==> src/rtl/reflet_dma.sv <==
// Word-copy DMA engine: a register window on the responder side and a
// request/grant initiator port that moves COUNT words from SRC to DST.
module reflet_dma #(
  parameter int                          wordsize       = 16,
  parameter int                          base_addr_size = 16,
  parameter logic [base_addr_size-1:0]   base_addr      = 16'hFF40,
  parameter int                          addr_width     = 16
) (
  input  logic                      clk,
  input  logic                      reset,
  input  logic                      enable,
  input  logic [base_addr_size-1:0] addr,
  input  logic [wordsize-1:0]       data_in,
  output logic [wordsize-1:0]       data_out,
  input  logic                      write_en,
  output logic                      interrupt,
  output logic                      bus_req,
  input  logic                      bus_grant,
  output logic [addr_width-1:0]     m_addr,
  output logic [wordsize-1:0]       m_data_out,
  input  logic [wordsize-1:0]       m_data_in,
  output logic                      m_write_en
);

  typedef enum logic [1:0] {IDLE, READ, LATCH, WRITE} state_t;

  state_t              state_q, state_d;
  logic [wordsize-1:0] src_q, src_d, dst_q, dst_d, count_q, count_d, buf_q, buf_d;
  logic                src_inc_q, src_inc_d, dst_inc_q, dst_inc_d, int_en_q, int_en_d;
  logic                done_q, done_d, aborted_q, aborted_d, interrupt_q, interrupt_d;

  logic [base_addr_size-1:0] offset;
  logic                      hit, busy, ctrl_wr, abort_wr;
  logic [wordsize-1:0]       count_dec;

  assign offset    = addr - base_addr;
  assign hit       = enable && (offset < base_addr_size'(4));
  assign busy      = (state_q != IDLE);
  assign ctrl_wr   = hit && write_en && (offset[1:0] == 2'd0);
  assign abort_wr  = ctrl_wr && data_in[1];
  assign count_dec = count_q - {{(wordsize-1){1'b0}}, 1'b1};

  always_comb begin
    state_d     = state_q;
    src_d       = src_q;
    dst_d       = dst_q;
    count_d     = count_q;
    buf_d       = buf_q;
    src_inc_d   = src_inc_q;
    dst_inc_d   = dst_inc_q;
    int_en_d    = int_en_q;
    done_d      = done_q;
    aborted_d   = aborted_q;
    interrupt_d = 1'b0;

    unique case (state_q)
      IDLE: begin
        if (hit && write_en && !abort_wr) begin
          unique case (offset[1:0])
            2'd0: begin
              src_inc_d = data_in[2];
              dst_inc_d = data_in[3];
              int_en_d  = data_in[4];
              if (data_in[5]) done_d = 1'b0;
              if (data_in[0]) begin
                aborted_d = 1'b0;
                if (count_q != '0) begin
                  done_d  = 1'b0;
                  state_d = READ;
                end else begin
                  // Empty transfer completes on the spot without touching the bus.
                  done_d      = 1'b1;
                  interrupt_d = data_in[4];
                end
              end
            end
            2'd1: src_d   = data_in;
            2'd2: dst_d   = data_in;
            2'd3: count_d = data_in;
          endcase
        end
      end
      READ: begin
        if (bus_grant) state_d = LATCH;
      end
      LATCH: begin
        buf_d   = m_data_in;
        state_d = WRITE;
      end
      WRITE: begin
        if (bus_grant) begin
          src_d   = src_q + {{(wordsize-1){1'b0}}, src_inc_q};
          dst_d   = dst_q + {{(wordsize-1){1'b0}}, dst_inc_q};
          count_d = count_dec;
          if (count_dec == '0) begin
            state_d     = IDLE;
            done_d      = 1'b1;
            interrupt_d = int_en_q;
          end else begin
            state_d = READ;
          end
        end
      end
    endcase

    // Abort overrides the sequencing but lets a granted write's updates stand.
    if (abort_wr) begin
      state_d     = IDLE;
      aborted_d   = 1'b1;
      done_d      = done_q;
      interrupt_d = 1'b0;
    end
  end

  always_ff @(posedge clk or negedge reset) begin
    if (!reset) begin
      state_q     <= IDLE;
      src_q       <= '0;
      dst_q       <= '0;
      count_q     <= '0;
      buf_q       <= '0;
      src_inc_q   <= 1'b0;
      dst_inc_q   <= 1'b0;
      int_en_q    <= 1'b0;
      done_q      <= 1'b0;
      aborted_q   <= 1'b0;
      interrupt_q <= 1'b0;
    end else begin
      state_q     <= state_d;
      src_q       <= src_d;
      dst_q       <= dst_d;
      count_q     <= count_d;
      buf_q       <= buf_d;
      src_inc_q   <= src_inc_d;
      dst_inc_q   <= dst_inc_d;
      int_en_q    <= int_en_d;
      done_q      <= done_d;
      aborted_q   <= aborted_d;
      interrupt_q <= interrupt_d;
    end
  end

  assign interrupt  = interrupt_q;
  assign bus_req    = busy;
  assign m_write_en = (state_q == WRITE) && bus_grant;
  assign m_addr     = (state_q == WRITE) ? addr_width'(dst_q) : addr_width'(src_q);
  assign m_data_out = buf_q;

  always_comb begin
    data_out = '0;
    if (hit) begin
      unique case (offset[1:0])
        2'd0: begin
          data_out[0] = busy;
          data_out[2] = src_inc_q;
          data_out[3] = dst_inc_q;
          data_out[4] = int_en_q;
          data_out[5] = done_q;
          data_out[6] = aborted_q;
        end
        2'd1: data_out = src_q;
        2'd2: data_out = dst_q;
        2'd3: data_out = count_q;
      endcase
    end
  end

endmodule
==> config.mk <==
export PLATFORM = asap7
export DESIGN_NAME = reflet_dma
export DESIGN_NICKNAME = d
export VERILOG_FILES = /design/src/rtl/reflet_dma.sv
export SDC_FILE = /design/constraint.sdc
export NUM_CORES = 1
export LEC_CHECK = 0
export BUFFER_PORTS_ARGS = -buffer_cell BUFx2_ASAP7_75t_R
export CAP_MARGIN = 40
export CORE_MARGIN = 1
export CORE_UTILIZATION = 62
export CORNER = BC
export CTS_CLUSTER_SIZE = 12
export DETAILED_ROUTE_END_ITERATION = 8
export PLACE_DENSITY = 0.88
export SYNTH_ARGS = -nofsm -noshare
export SYNTH_HDL_FRONTEND = slang
export SYNTH_SLANG_ARGS = --single-unit
==> constraint.sdc <==
# times in ps, capacitances in fF
create_clock -name clk -period 535 [get_ports clk]
set_clock_uncertainty 20 [all_clocks]
set_input_delay 53.5 -clock clk [delete_from_list [all_inputs] [get_ports clk]]
set_output_delay 53.5 -clock clk [all_outputs]
set_load 2 [all_outputs]
Word-level counts from Yosys, hierarchy flattened:

Index checks and enable logic that the tools add are counted.

* bits in registers: 72
* input port bits: 53
* output and inout port bits: 51
* logic and storage cells: 109

* add/sub/neg operators: 4
* $lt $le $gt $ge: 1
* equal/unequal tests: 20
* mux-type cells: 48
* bitwise gates (word level): 1
* reductions and logical operators: 24

Operator list (count)
* 16-bit 2-to-1 mux: 11
* 16-bit case mux with 2 select lines: 3
* 16-bit by 1-bit adder with 16-bit output: 2
* 9-bit case mux with 3 select lines: 1
* 3-bit != test, second input constant: 7
* 1-bit 2-to-1 mux: 20
* 5-bit case mux with 4 select lines: 1
* 16-bit zero test: 1
* 16-bit by 3-bit less-than comparator with 1-bit output, second input constant: 1
* 4-bit AND reduction: 4
* 16-bit nonzero test: 1
* 16-bit by 1-bit subtractor with 16-bit output, second input constant: 1
* 16-bit subtractor, second input constant: 1
* 2-bit 2-to-1 mux: 7
* 2-bit != test, second input constant: 7
* 2-bit nonzero test: 6
* 2-bit equality test, second input constant: 4
* 2-bit case mux with 4 select lines: 1
* 7-bit AND reduction: 1
* 1-bit logical AND: 6
* 6-bit AND reduction: 1
* 2-bit by 1-bit equality test with 1-bit output, second input constant: 2
* 2-bit zero test: 2
* 1-bit case mux with 2 select lines: 2
* 5 further kinds: 5

Longest topological paths before layout:

Gate-level depths: netlist of run 1.

* word-level depth: 11
* mapped depth: 9
* mapped depth without buffers: 6

Worst setup path after synthesis of run 1:

No wires, ideal clock.

* path kind: register to register
* from: register count_q[0]
* to: register interrupt_q, in the netlist interrupt
* library setup time: 14.9 ps
* arrival time: 229.9 ps
* required time: 500.1 ps
* path slack: 270.2 ps
* cell stages (with the launch flop): 8
* path through: DFFASRHQNx1 -> AND4x1 -> BUFx3 -> AND4x1 -> XNOR2x2 -> OR4x1 -> NOR3x1 -> OA222x2

* cells in the longest elaborated chain, start to end: 7
* elaborated cells on any way between the ends: 11
* those cells by class: add/sub (1); mux (8); reduce/logical (2)

RTL lines
* start, declared: line 28 `logic [wordsize-1:0] src_q, src_d, dst_q, dst_d, count_q, count_d, buf_q, buf_d;`
* start signal, assigned: line 132 `count_q <= count_d;`
* branches (longest 5 deep; another with 16-bit by 1-bit subtractor with 16-bit output)
* 1-bit case mux with 2 select lines *: line 56 `unique case (state_q)`
* 1-bit 2-to-1 mux *: line 107 `if (abort_wr) begin`
* net interrupt_d: line 30 `logic done_q, done_d, aborted_q, aborted_d, interrupt_q, interrupt_d;`
* end signal, assigned: line 139 `interrupt_q <= interrupt_d;`
* end, declared: line 30

Mark *: on every way through the listed nets, which the timed path passes.
A chain may end at the register's enable or synchronous reset.

Worst setup path in the final report of run 1:

* from: register state_q[1]
* to: output port m_addr[3]

* cells in the longest elaborated chain, start to end: 2

RTL lines
* start, declared: line 27 `state_t state_q, state_d;`
* start signal, assigned: line 129 `state_q <= state_d;`
* 2-bit equality test: line 146 `assign m_addr = (state_q == WRITE) ? addr_width'(dst_q) : addr_width'(src_q);`
* 16-bit 2-to-1 mux: line 146
* end, declared: line 19 `output logic [addr_width-1:0] m_addr,`

No other way between the ends.

==> impl_metrics.env, run 1 <==
export IMPL_switching_power_mw=0.652
export IMPL_fin_area_um2=91.2
export IMPL_max_cap_violations=0
export IMPL_critPathKind="reg2out"
export IMPL_fin_util_pct=74.1
export IMPL_synth_seq_cells=72
export IMPL_p_leak_nw=46.8
export IMPL_critPathTopFamily="flip-flops"
export IMPL_gp_congestion=0.589
export IMPL_cp_depth=5
export IMPL_yosys_area_share_adder_pct=0
export IMPL_ant_nets=0
export IMPL_nNetsFinal=838
export IMPL_cts_tree="done"
export IMPL_worstPathRequired_ps=462
export IMPL_first_pass_iters=4
export IMPL_cts_buffer_depth=2
export IMPL_ff2ff_path_depth=7
export IMPL_path_cells="NOR2x2 -> BUFx6f -> NAND2x1 -> OA21x2 -> BUFx2"
export IMPL_rrSetupSlack_ps=207
export IMPL_path_buf_inv=2
export IMPL_yosysWarnings=1
export IMPL_setup_viol=0
export IMPL_dp_hpwl_um=1350
export IMPL_r2r_end="count_q[14]$_DFFE_PN0P_"
export IMPL_synth_compound_area_share_pct=34.0
export IMPL_slowest_stage="DFFASRHQNx1"
export IMPL_hold_viol=0
export IMPL_ir_worst_vdd_v=0.00940
export IMPL_hold_slack_ps=2.16
export IMPL_power_mw=1.45
export IMPL_via_per_inst=7.65
export IMPL_wire_per_inst_um=2.13
export IMPL_synth_comb_area_leader="compound AO/OA/AOI/OAI gates"
export IMPL_slew_viol_final=0
export IMPL_r2r_start="state_q[1]$_DFFE_PN0P_"
export IMPL_rsz0062_at_grt="no"
export IMPL_vias=6670
export IMPL_postCtsSetupRepairBufs=0
export IMPL_overflow=0
export IMPL_clkPwrFrac_pct=9.1
export IMPL_grt_max_degree=101
export IMPL_initialDrtViolationCount=253
export IMPL_status="finished clean"
export IMPL_fp_dieW_um=13.2
export IMPL_pin_count=104
export IMPL_wl_um=1860
export IMPL_final_common_cell="BUFx2"
export IMPL_drive_above_1_share_pct=33.7
export IMPL_finalCritPeriodShare_pct=68.4
export IMPL_worstPathArrival_ps=292
export IMPL_syn_inst=625
export IMPL_crit_path_start_kind="flip-flop"
export IMPL_worst_slew_pin_slew_ps=220
export IMPL_ys_seq_area_share_pct=35.1
export IMPL_p_comb_share_pct=58.3
export IMPL_drc=0
export IMPL_crit_start="state_q[1]$_DFFE_PN0P_"
export IMPL_clock_sinks=72
export IMPL_mostFrequentLayoutCells="BUFx2 (123), AO21x1 (80), DFFASRHQNx1 (72), TIEHIx1 (72), INVx1 (71)"
export IMPL_core_um2=123
export IMPL_grt_pass1_wl_um=2940
export IMPL_first_global_vias=6062
export IMPL_synth_simple_gate_area_share_pct=21.7
export IMPL_synthFlopType="DFFASRHQNx1"
export IMPL_crit_fanout=100
export IMPL_cts_htree_levels=3
export IMPL_power_density_nw_per_um2=15900
export IMPL_placed_cell_area_um2=88.0
export IMPL_slew_headroom_pct=31.4
export IMPL_initial_core_util_pct=63.2
export IMPL_dieArea_um2=174
export IMPL_regArea_um2=27.3
export IMPL_async_flop_share_pct=100
export IMPL_tns_ps=0
export IMPL_cts_root_buf="BUFx4"
export IMPL_max_stage_delay_ps=67
export IMPL_sw_frac_of_total_pct=44.8
export IMPL_synth_xor_xnor_area_share_pct=0.412
export IMPL_fill_cells=638
export IMPL_clk_latency_ps=48
export IMPL_track_usage_pct=12.9
export IMPL_end_kind="output port"
export IMPL_syn_to_final_growth_pct=17.3
export IMPL_numCtsBuffers=9
export IMPL_multi_input_area_um2=43.7
export IMPL_clk_pin_slew_worst_paths_ps=18
export IMPL_crit_end="m_addr[3]"
export IMPL_max_freq_ghz=2.73
export IMPL_rows=41
export IMPL_hold_class="in2reg"
export IMPL_fin_crit_ps=366
export IMPL_syn_area_per_cell_um2=0.124
export IMPL_antenna_cells=0
export IMPL_netlist_area_um2=77.8
export IMPL_power_share_sequential_pct=32.7
export IMPL_chipHeight_um=13.2
export IMPL_synth_cell_types=31
export IMPL_p_int_mw=0.802
export IMPL_port_buffers=103
## per-layer routing
metal	vias to the layer above	global-route usage, %	wire length [µm]
M1	2445	-	-
M2	3566	28.4	585
M3	581	27.0	972
M4	78	3.03	228
M5	0	4.69	72
M6	0	0	0
M7	-	0	0
## through the flow
stage	instances	worst slack (ps)
after detailed placement	836	201
final	872	169
after CTS	868	197
after global routing	872	192
after global placement	833	208
after floorplan	696	270
## Yosys cell counts, types with 15 or more instances
cell         count  share of area, %
OA211x2         23               3.4
OR3x1           17               1.9
OA21x2          62               8.1
BUFx2           46               4.3
AND3x1          20               2.2
AND2x2          18               2.0
INVx1           71               4.0
OAI21x1         22               3.3
DFFASRHQNx1     72                35
NOR2x1          28               3.1
NAND2x1         52               5.8
AOI22x1         16               3.0
AO21x1          80               9.0
AOI21x1         15               2.2
## worst min-delay path by stage
stage	cells past startpoint	end	slack (ps)	start
after floorplan	0	aborted_q$_DFFE_PN0P_	17	reset
after global placement	1	aborted_q$_DFFE_PN0P_	19	aborted_q$_DFFE_PN0P_
after detailed placement	1	aborted_q$_DFFE_PN0P_	19	aborted_q$_DFFE_PN0P_
after CTS	3	count_q[7]$_DFFE_PN0P_	0.5	data_in[7]
after global routing	3	count_q[6]$_DFFE_PN0P_	0.1	data_in[6]
final	3	count_q[6]$_DFFE_PN0P_	2	data_in[6]
## power by group through the flow
stage                     clock network, mW  logic, mW  registers (mW)
after detailed placement                  0      0.820           0.478
final                                 0.132      0.847           0.475
after global placement                    0      0.804           0.475
after CTS                             0.133      0.825           0.472
after global routing                  0.141      0.874           0.481
after floorplan                           0      0.728           0.434
## cells by family (layout without fill, tap and decap cells)
family,count (synthesis),in the layout
simple gates,184,184
buf+inv,121,215
xor+xnor,2,2
other cells,1,72
flops,72,72
compound gates,245,245
## worst min-delay path, cell delays in order
cell	delay, ps
BUFx2	13
AOI21x1	9
OAI22x1	7
## area by class of cell
class,instances,share of cell area [%]
Clock inverter,5,0.415
Sequential cell,72,29.9
Inverter,72,3.47
Clock buffer,11,1.28
Tap cell,82,2.62
Tie cell,72,3.45
Timing Repair Buffer,127,10.9
Multi-Input combinational cell,431,47.9
## sequential cells by signal, indices dropped and copies added (netlist names)
signal and count:
src_q 16, int_en_q 1, src_inc_q 1, count_q 16, dst_inc_q 1, state_q 2, interrupt 1, aborted_q 1
dst_q 16, done_q 1, m_data_out 16
## timing repair
action / 4_1_cts / 5_1_grt
gates resized for setup: 0 / 0
endpoints found under the hold margin: 16 / 3
hold buffers: 16 / 3
Power figures use the tool's default switching activity.
==> inputs of run 2 (changes only) <==
Settings changed: CORE_UTILIZATION 62 to 58, PLACE_DENSITY 0.88 to 0.83.
Clock period 535 ps to 380 ps, I/O delays scaled along.
==> run 2 against run 1 <==
- the flow now finishes with violations (setup timing)
- clock power grew 48%
- first-iteration DRC count shrank 37%
- final cell count grew 5.2%
- via count grew 1.7%
- critical path type unchanged
- largest power group unchanged
- highest routed layer unchanged
==> impl_metrics.env, run 2 (synthesis results as in run 1) <==
export IMPL_status="complete, but fails checks"
export IMPL_violations="setup timing"
export IMPL_clk_latency_ps=49
export IMPL_wl_m4_um=238
export IMPL_initialDrtViolationCount=159
export IMPL_dp_slack_ps=100
export IMPL_first_global_vias=6360
export IMPL_power_density_nw_per_um2=21900
export IMPL_postCtsResizedCells=0
export IMPL_worst_slack_ps=-11.3
export IMPL_vias=6786
export IMPL_critPathTopFamily="simple AND/OR/NAND/NOR gates"
export IMPL_slowest_stage="DFFASRHQNx1"
export IMPL_hold_class="in2reg"
export IMPL_numCtsBuffers=9
export IMPL_cts_buffer_depth=2
export IMPL_hold_viol=0
export IMPL_via_per_inst=7.40
export IMPL_dp_hpwl_um=1380
export IMPL_slew_headroom_pct=7.88
export IMPL_gp_congestion=0.552
export IMPL_worst_slew_pin_slew_ps=295
export IMPL_dieArea_um2=184
export IMPL_initial_core_util_pct=59.6
export IMPL_worstPathArrival_ps=333
export IMPL_cts_htree_levels=3
export IMPL_core_um2=130
export IMPL_mostFrequentLayoutCells="BUFx2 (161), AO21x1 (80), DFFASRHQNx1 (72), TIEHIx1 (72), INVx1 (71)"
export IMPL_setup_viol=6
export IMPL_drc=0
export IMPL_syn_to_final_growth_pct=21.6
export IMPL_max_cap_violations=0
export IMPL_crit_path_start_kind="flip-flop"
export IMPL_max_stage_delay_ps=69
export IMPL_clk_pin_slew_worst_paths_ps=20
export IMPL_first_pass_iters=4
export IMPL_grt_pass1_wl_um=3020
export IMPL_rrSetupSlack_ps=56
export IMPL_ir_worst_vdd_v=0.0115
export IMPL_grt_max_degree=100
export IMPL_cts_root_buf="BUFx4"
export IMPL_wl_um=1890
export IMPL_placed_cell_area_um2=88.7
export IMPL_nNetsFinal=881
export IMPL_slew_viol_final=0
export IMPL_finalCritPeriodShare_pct=103
export IMPL_wire_per_inst_um=2.06
export IMPL_tns_ps=-20.2
export IMPL_port_buffers=103
export IMPL_cts_tree="done"
export IMPL_clock_sinks=72
export IMPL_p_leak_nw=48.8
export IMPL_fin_area_um2=94.6
export IMPL_path_cells="NOR2x2 -> BUFx6f -> AND2x2 -> AOI21x1 -> BUFx2"
export IMPL_dr_wl_m3_um=1010
export IMPL_crit_fanout=99
export IMPL_antenna_cells=0
export IMPL_fp_dieW_um=13.6
export IMPL_pin_count=104
export IMPL_chipHeight_um=13.6
export IMPL_m2Wirelength_um=582
export IMPL_ant_nets=0
export IMPL_rows=42
export IMPL_max_freq_ghz=2.56
export IMPL_path_buf_inv=2
export IMPL_drive_above_1_share_pct=37.1
export IMPL_end_kind="output port"
export IMPL_critPathKind="reg2out"
export IMPL_track_usage_pct=12.8
export IMPL_fin_crit_ps=391
export IMPL_power_mw=2.07
export IMPL_final_common_cell="BUFx2"
export IMPL_worstPathRequired_ps=322
export IMPL_rsz0062_at_grt="no"
export IMPL_overflow=0
export IMPL_postCtsSetupRepairBufs=0
export IMPL_fin_util_pct=72.5
-- run 2: cell types whose count changed in the layout (fill, tap and decap cells not counted) --
cell | previous run | this run
BUFx2 | 123 | 161
BUFx3 | 0 | 4
INVx3 | 4 | 2
INVx5 | 0 | 2
INVx4 | 1 | 2
-- run 2: stage by stage --
stage,hold WS [ps],std cells
2_1_floorplan,1.10,696
3_3_place_gp,18.7,839
3_5_place_dp,18.7,843
4_1_cts,0.269,916
5_1_grt,0.482,917
6_report,1.86,917
-- run 2: repair_timing --
item	4_1_cts	5_1_grt
hold endpoints to repair	54	1
setup endpoints to repair	0	0
hold buffers	57	1
-- run 2: path summary, 6_finish.rpt --
kind                                   startpoint                    end  depth (start not counted)
hold / removal                        data_in[15]  dst_q[15]$_DFFE_PN0P_                          4
setup / recovery           state_q[1]$_DFFE_PN0P_             m_addr[12]                          5
max in group asynchronous                   reset   dst_q[1]$_DFFE_PN0P_                          4
setup reg to reg           state_q[1]$_DFFE_PN0P_  dst_q[10]$_DFFE_PN0P_                          5
hold reg to reg             aborted_q$_DFFE_PN0P_  aborted_q$_DFFE_PN0P_                          1
min in group asynchronous                   reset  src_q[15]$_DFFE_PN0P_                          4
-- run 2: report_power, final --
part | internal (mW) | switching [mW] | total [mW]
registers | 0.470 | 0.199 | 0.669
logic | 0.595 | 0.614 | 1.21
clock network | 0.0786 | 0.117 | 0.196
total | 1.14 | 0.930 | 2.07
-- run 2: worst reg2reg max path: cells and delay by family, from the launching register on --
kind                   cells  stage delay (ps)
flip-flops                 1               69
buffers and inverters      1               23
AND/OR/NAND/NOR            2              168
AO/OA/AOI/OAI              2               30
-- run 2: layout make-up --
cell class,instances,area [µm²]
sequential,72,27.3
clock inverter,6,0.525
clock buffer,10,1.09
fill,657,35.9
tap,84,2.45
multi-input combinational,431,43.7
inverter,72,3.16
timing repair buffer,170,13.2
tie,72,3.15
-- run 2: per-layer routing --
| layer | global-route usage (%) | vias to the layer above | part of all wire (%) |
|---|---|---|---|
| M1 | - | 2531 | - |
| M2 | 27.4 | 3621 | 31 |
| M3 | 28.1 | 567 | 53 |
| M4 | 3.10 | 67 | 13 |
| M5 | 3.63 | 0 | 3.2 |
| M6 | 0 | 0 | 0 |
| M7 | 0 | - | 0 |
==> inputs of run 3 (changes only) <==
--- a/config.mk
+++ b/config.mk
@@ -14,4 +14,5 @@
 export DETAILED_ROUTE_END_ITERATION = 8
 export PLACE_DENSITY = 0.83
+export SKIP_LAST_GASP = 1
 export SYNTH_ARGS = -nofsm -noshare
 export SYNTH_HDL_FRONTEND = slang
==> constraint.sdc (replaced) <==
# times in ps, capacitances in fF
create_clock -name clk -period 380 [get_ports clk]
set_clock_uncertainty 20 [all_clocks]
set_input_delay 76 -clock clk [delete_from_list [all_inputs] [get_ports clk]]
set_output_delay 76 -clock clk [all_outputs]
set_load 2 [all_outputs]
==> run 3 against run 2 <==
- the flow still finishes with violations (setup timing)
- first-iteration DRC count increased by 27%
- via count fell by 3.1%
- global-route usage shrank 0.24 points
- sequential power is essentially flat
- non-clock buffer count shrank 55
==> impl_metrics.env, run 3 (synthesis results as in run 1) <==
export IMPL_p_comb_share_pct=57.1
export IMPL_worstPathRequired_ps=284
export IMPL_ir_worst_vdd_v=0.0100
export IMPL_slew_headroom_pct=45.4
export IMPL_ff2ff_path_depth=6
export IMPL_ant_nets=0
export IMPL_setup_viol=1
export IMPL_crit_path_start_kind="flip-flop"
export IMPL_hold_class="reg2reg"
export IMPL_rsz0062_at_grt="no"
export IMPL_rrSetupSlack_ps=87
export IMPL_postCtsResizedCells=0
export IMPL_antenna_cells=0
export IMPL_first_pass_iters=3
export IMPL_drive_above_1_share_pct=32.6
export IMPL_worstPathArrival_ps=286
export IMPL_mostFrequentLayoutCells="BUFx2 (103), AO21x1 (80), DFFASRHQNx1 (72), TIEHIx1 (72), INVx1 (71)"
export IMPL_switching_power_mw=0.927
export IMPL_max_cap_violations=0
export IMPL_sw_frac_of_total_pct=45.0
export IMPL_initial_core_util_pct=59.6
export IMPL_m2Wirelength_um=600
export IMPL_multi_input_area_um2=43.7
export IMPL_track_usage_pct=12.6
export IMPL_power_density_nw_per_um2=22800
export IMPL_wire_per_inst_um=2.16
export IMPL_cts_root_buf="BUFx4"
export IMPL_status="complete, but fails checks"
export IMPL_dr_wl_m3_um=953
export IMPL_fill_cells=733
export IMPL_dp_slack_ps=47.1
export IMPL_dp_hpwl_um=1390
export IMPL_power_mw=2.06
export IMPL_min_delay_path_depth=1
export IMPL_grt_max_degree=71
export IMPL_pin_count=104
export IMPL_max_freq_ghz=2.62
export IMPL_gp_congestion=0.569
export IMPL_hold_viol=0
export IMPL_slew_viol_final=0
export IMPL_p_leak_nw=46.4
export IMPL_power_share_sequential_pct=32.4
export IMPL_fin_area_um2=90.6
export IMPL_critPathKind="reg2out"
export IMPL_core_um2=130
export IMPL_drc=0
export IMPL_grt_pass1_wl_um=2950
export IMPL_crit_fanout=70
export IMPL_placed_cell_area_um2=88.7
export IMPL_rows=42
export IMPL_final_common_cell="BUFx2"
export IMPL_violations="setup timing"
export IMPL_dieArea_um2=184
export IMPL_wl_um=1870
export IMPL_wl_m4_um=236
export IMPL_cts_buffer_depth=2
export IMPL_finalCritPeriodShare_pct=101
export IMPL_worst_slew_pin_slew_ps=175
export IMPL_chipHeight_um=13.6
export IMPL_numCtsBuffers=9
export IMPL_vias=6573
export IMPL_postCtsSetupRepairBufs=0
export IMPL_fp_dieW_um=13.6
export IMPL_fin_crit_ps=382
export IMPL_worst_slack_ps=-2.17
export IMPL_clk_pin_slew_worst_paths_ps=20
export IMPL_clkPwrFrac_pct=10.5
export IMPL_syn_to_final_growth_pct=16.4
export IMPL_clock_sinks=72
export IMPL_cts_hold_buffers=0
export IMPL_clk_latency_ps=49
export IMPL_nNetsFinal=826
export IMPL_cts_htree_levels=3
export IMPL_overflow=0
export IMPL_p_int_mw=1.14
export IMPL_via_per_inst=7.63
export IMPL_regArea_um2=27.3
export IMPL_first_global_vias=6061
export IMPL_port_buffers=103
export IMPL_initialDrtViolationCount=202
export IMPL_end_kind="output port"
export IMPL_cts_tree="done"
-- run 3: stage by stage --
stage | setup TNS, ps | utilization, % | std cells | hold WS (ps)
floorplan | 0 | - | 696 | 16.9
global placement | 0 | 67.8 | 844 | 19.1
detailed placement | 0 | 68.0 | 846 | 18.4
CTS | 0 | 69.4 | 862 | 16.8
global route | 0 | 69.4 | 862 | 14.5
finish | -2.17 | 69.4 | 862 | 18.3
-- run 3: final timing paths --
path	startpoint	endpoint
worst max-delay path	state_q[1]$_DFFE_PN0P_	m_addr[12]
min in group asynchronous	reset	src_q[15]$_DFFE_PN0P_
worst min-delay path	aborted_q$_DFFE_PN0P_	aborted_q$_DFFE_PN0P_
worst max register to register	count_q[0]$_DFFE_PN0P_	interrupt$_DFF_PN0_
max in group asynchronous	reset	aborted_q$_DFFE_PN0P_
worst min register to register	aborted_q$_DFFE_PN0P_	aborted_q$_DFFE_PN0P_
-- run 3: cell type report --
type	instances	share of cell area, %
Sequential cell	72	30.1
Timing Repair Buffer	115	9.90
Tap cell	84	2.70
Inverter	72	3.49
Clock buffer	11	1.53
Clock inverter	5	0.483
Multi-Input combinational cell	431	48.3
Tie cell	72	3.48
-- run 3: power groups by stage --
stage / Combinational, mW / Clock (mW) / Sequential, mW
after floorplan: 1.02 / 0 / 0.610
after global placement: 1.14 / 0 / 0.669
after detailed placement: 1.16 / 0 / 0.674
after CTS: 1.16 / 0.216 / 0.666
after global routing: 1.22 / 0.226 / 0.678
final: 1.18 / 0.216 / 0.668
-- run 3: layer usage --
| layer | GRT usage (%) | part of all wire [%] |
|---|---|---|
| M3 | 25.7 | 51 |
| M6 | 0 | 0 |
| M7 | 0 | 0 |
| M2 | 28.4 | 32 |
| M4 | 3.25 | 13 |
| M5 | 4.16 | 4.0 |
-- run 3: worst max-delay path, cell delays in order, from the launching register on --
cell	delay, ps
DFFASRHQNx1	68
NOR2x2	21
BUFx6f	24
AND2x2	42
AOI21x1	10
BUFx2	19
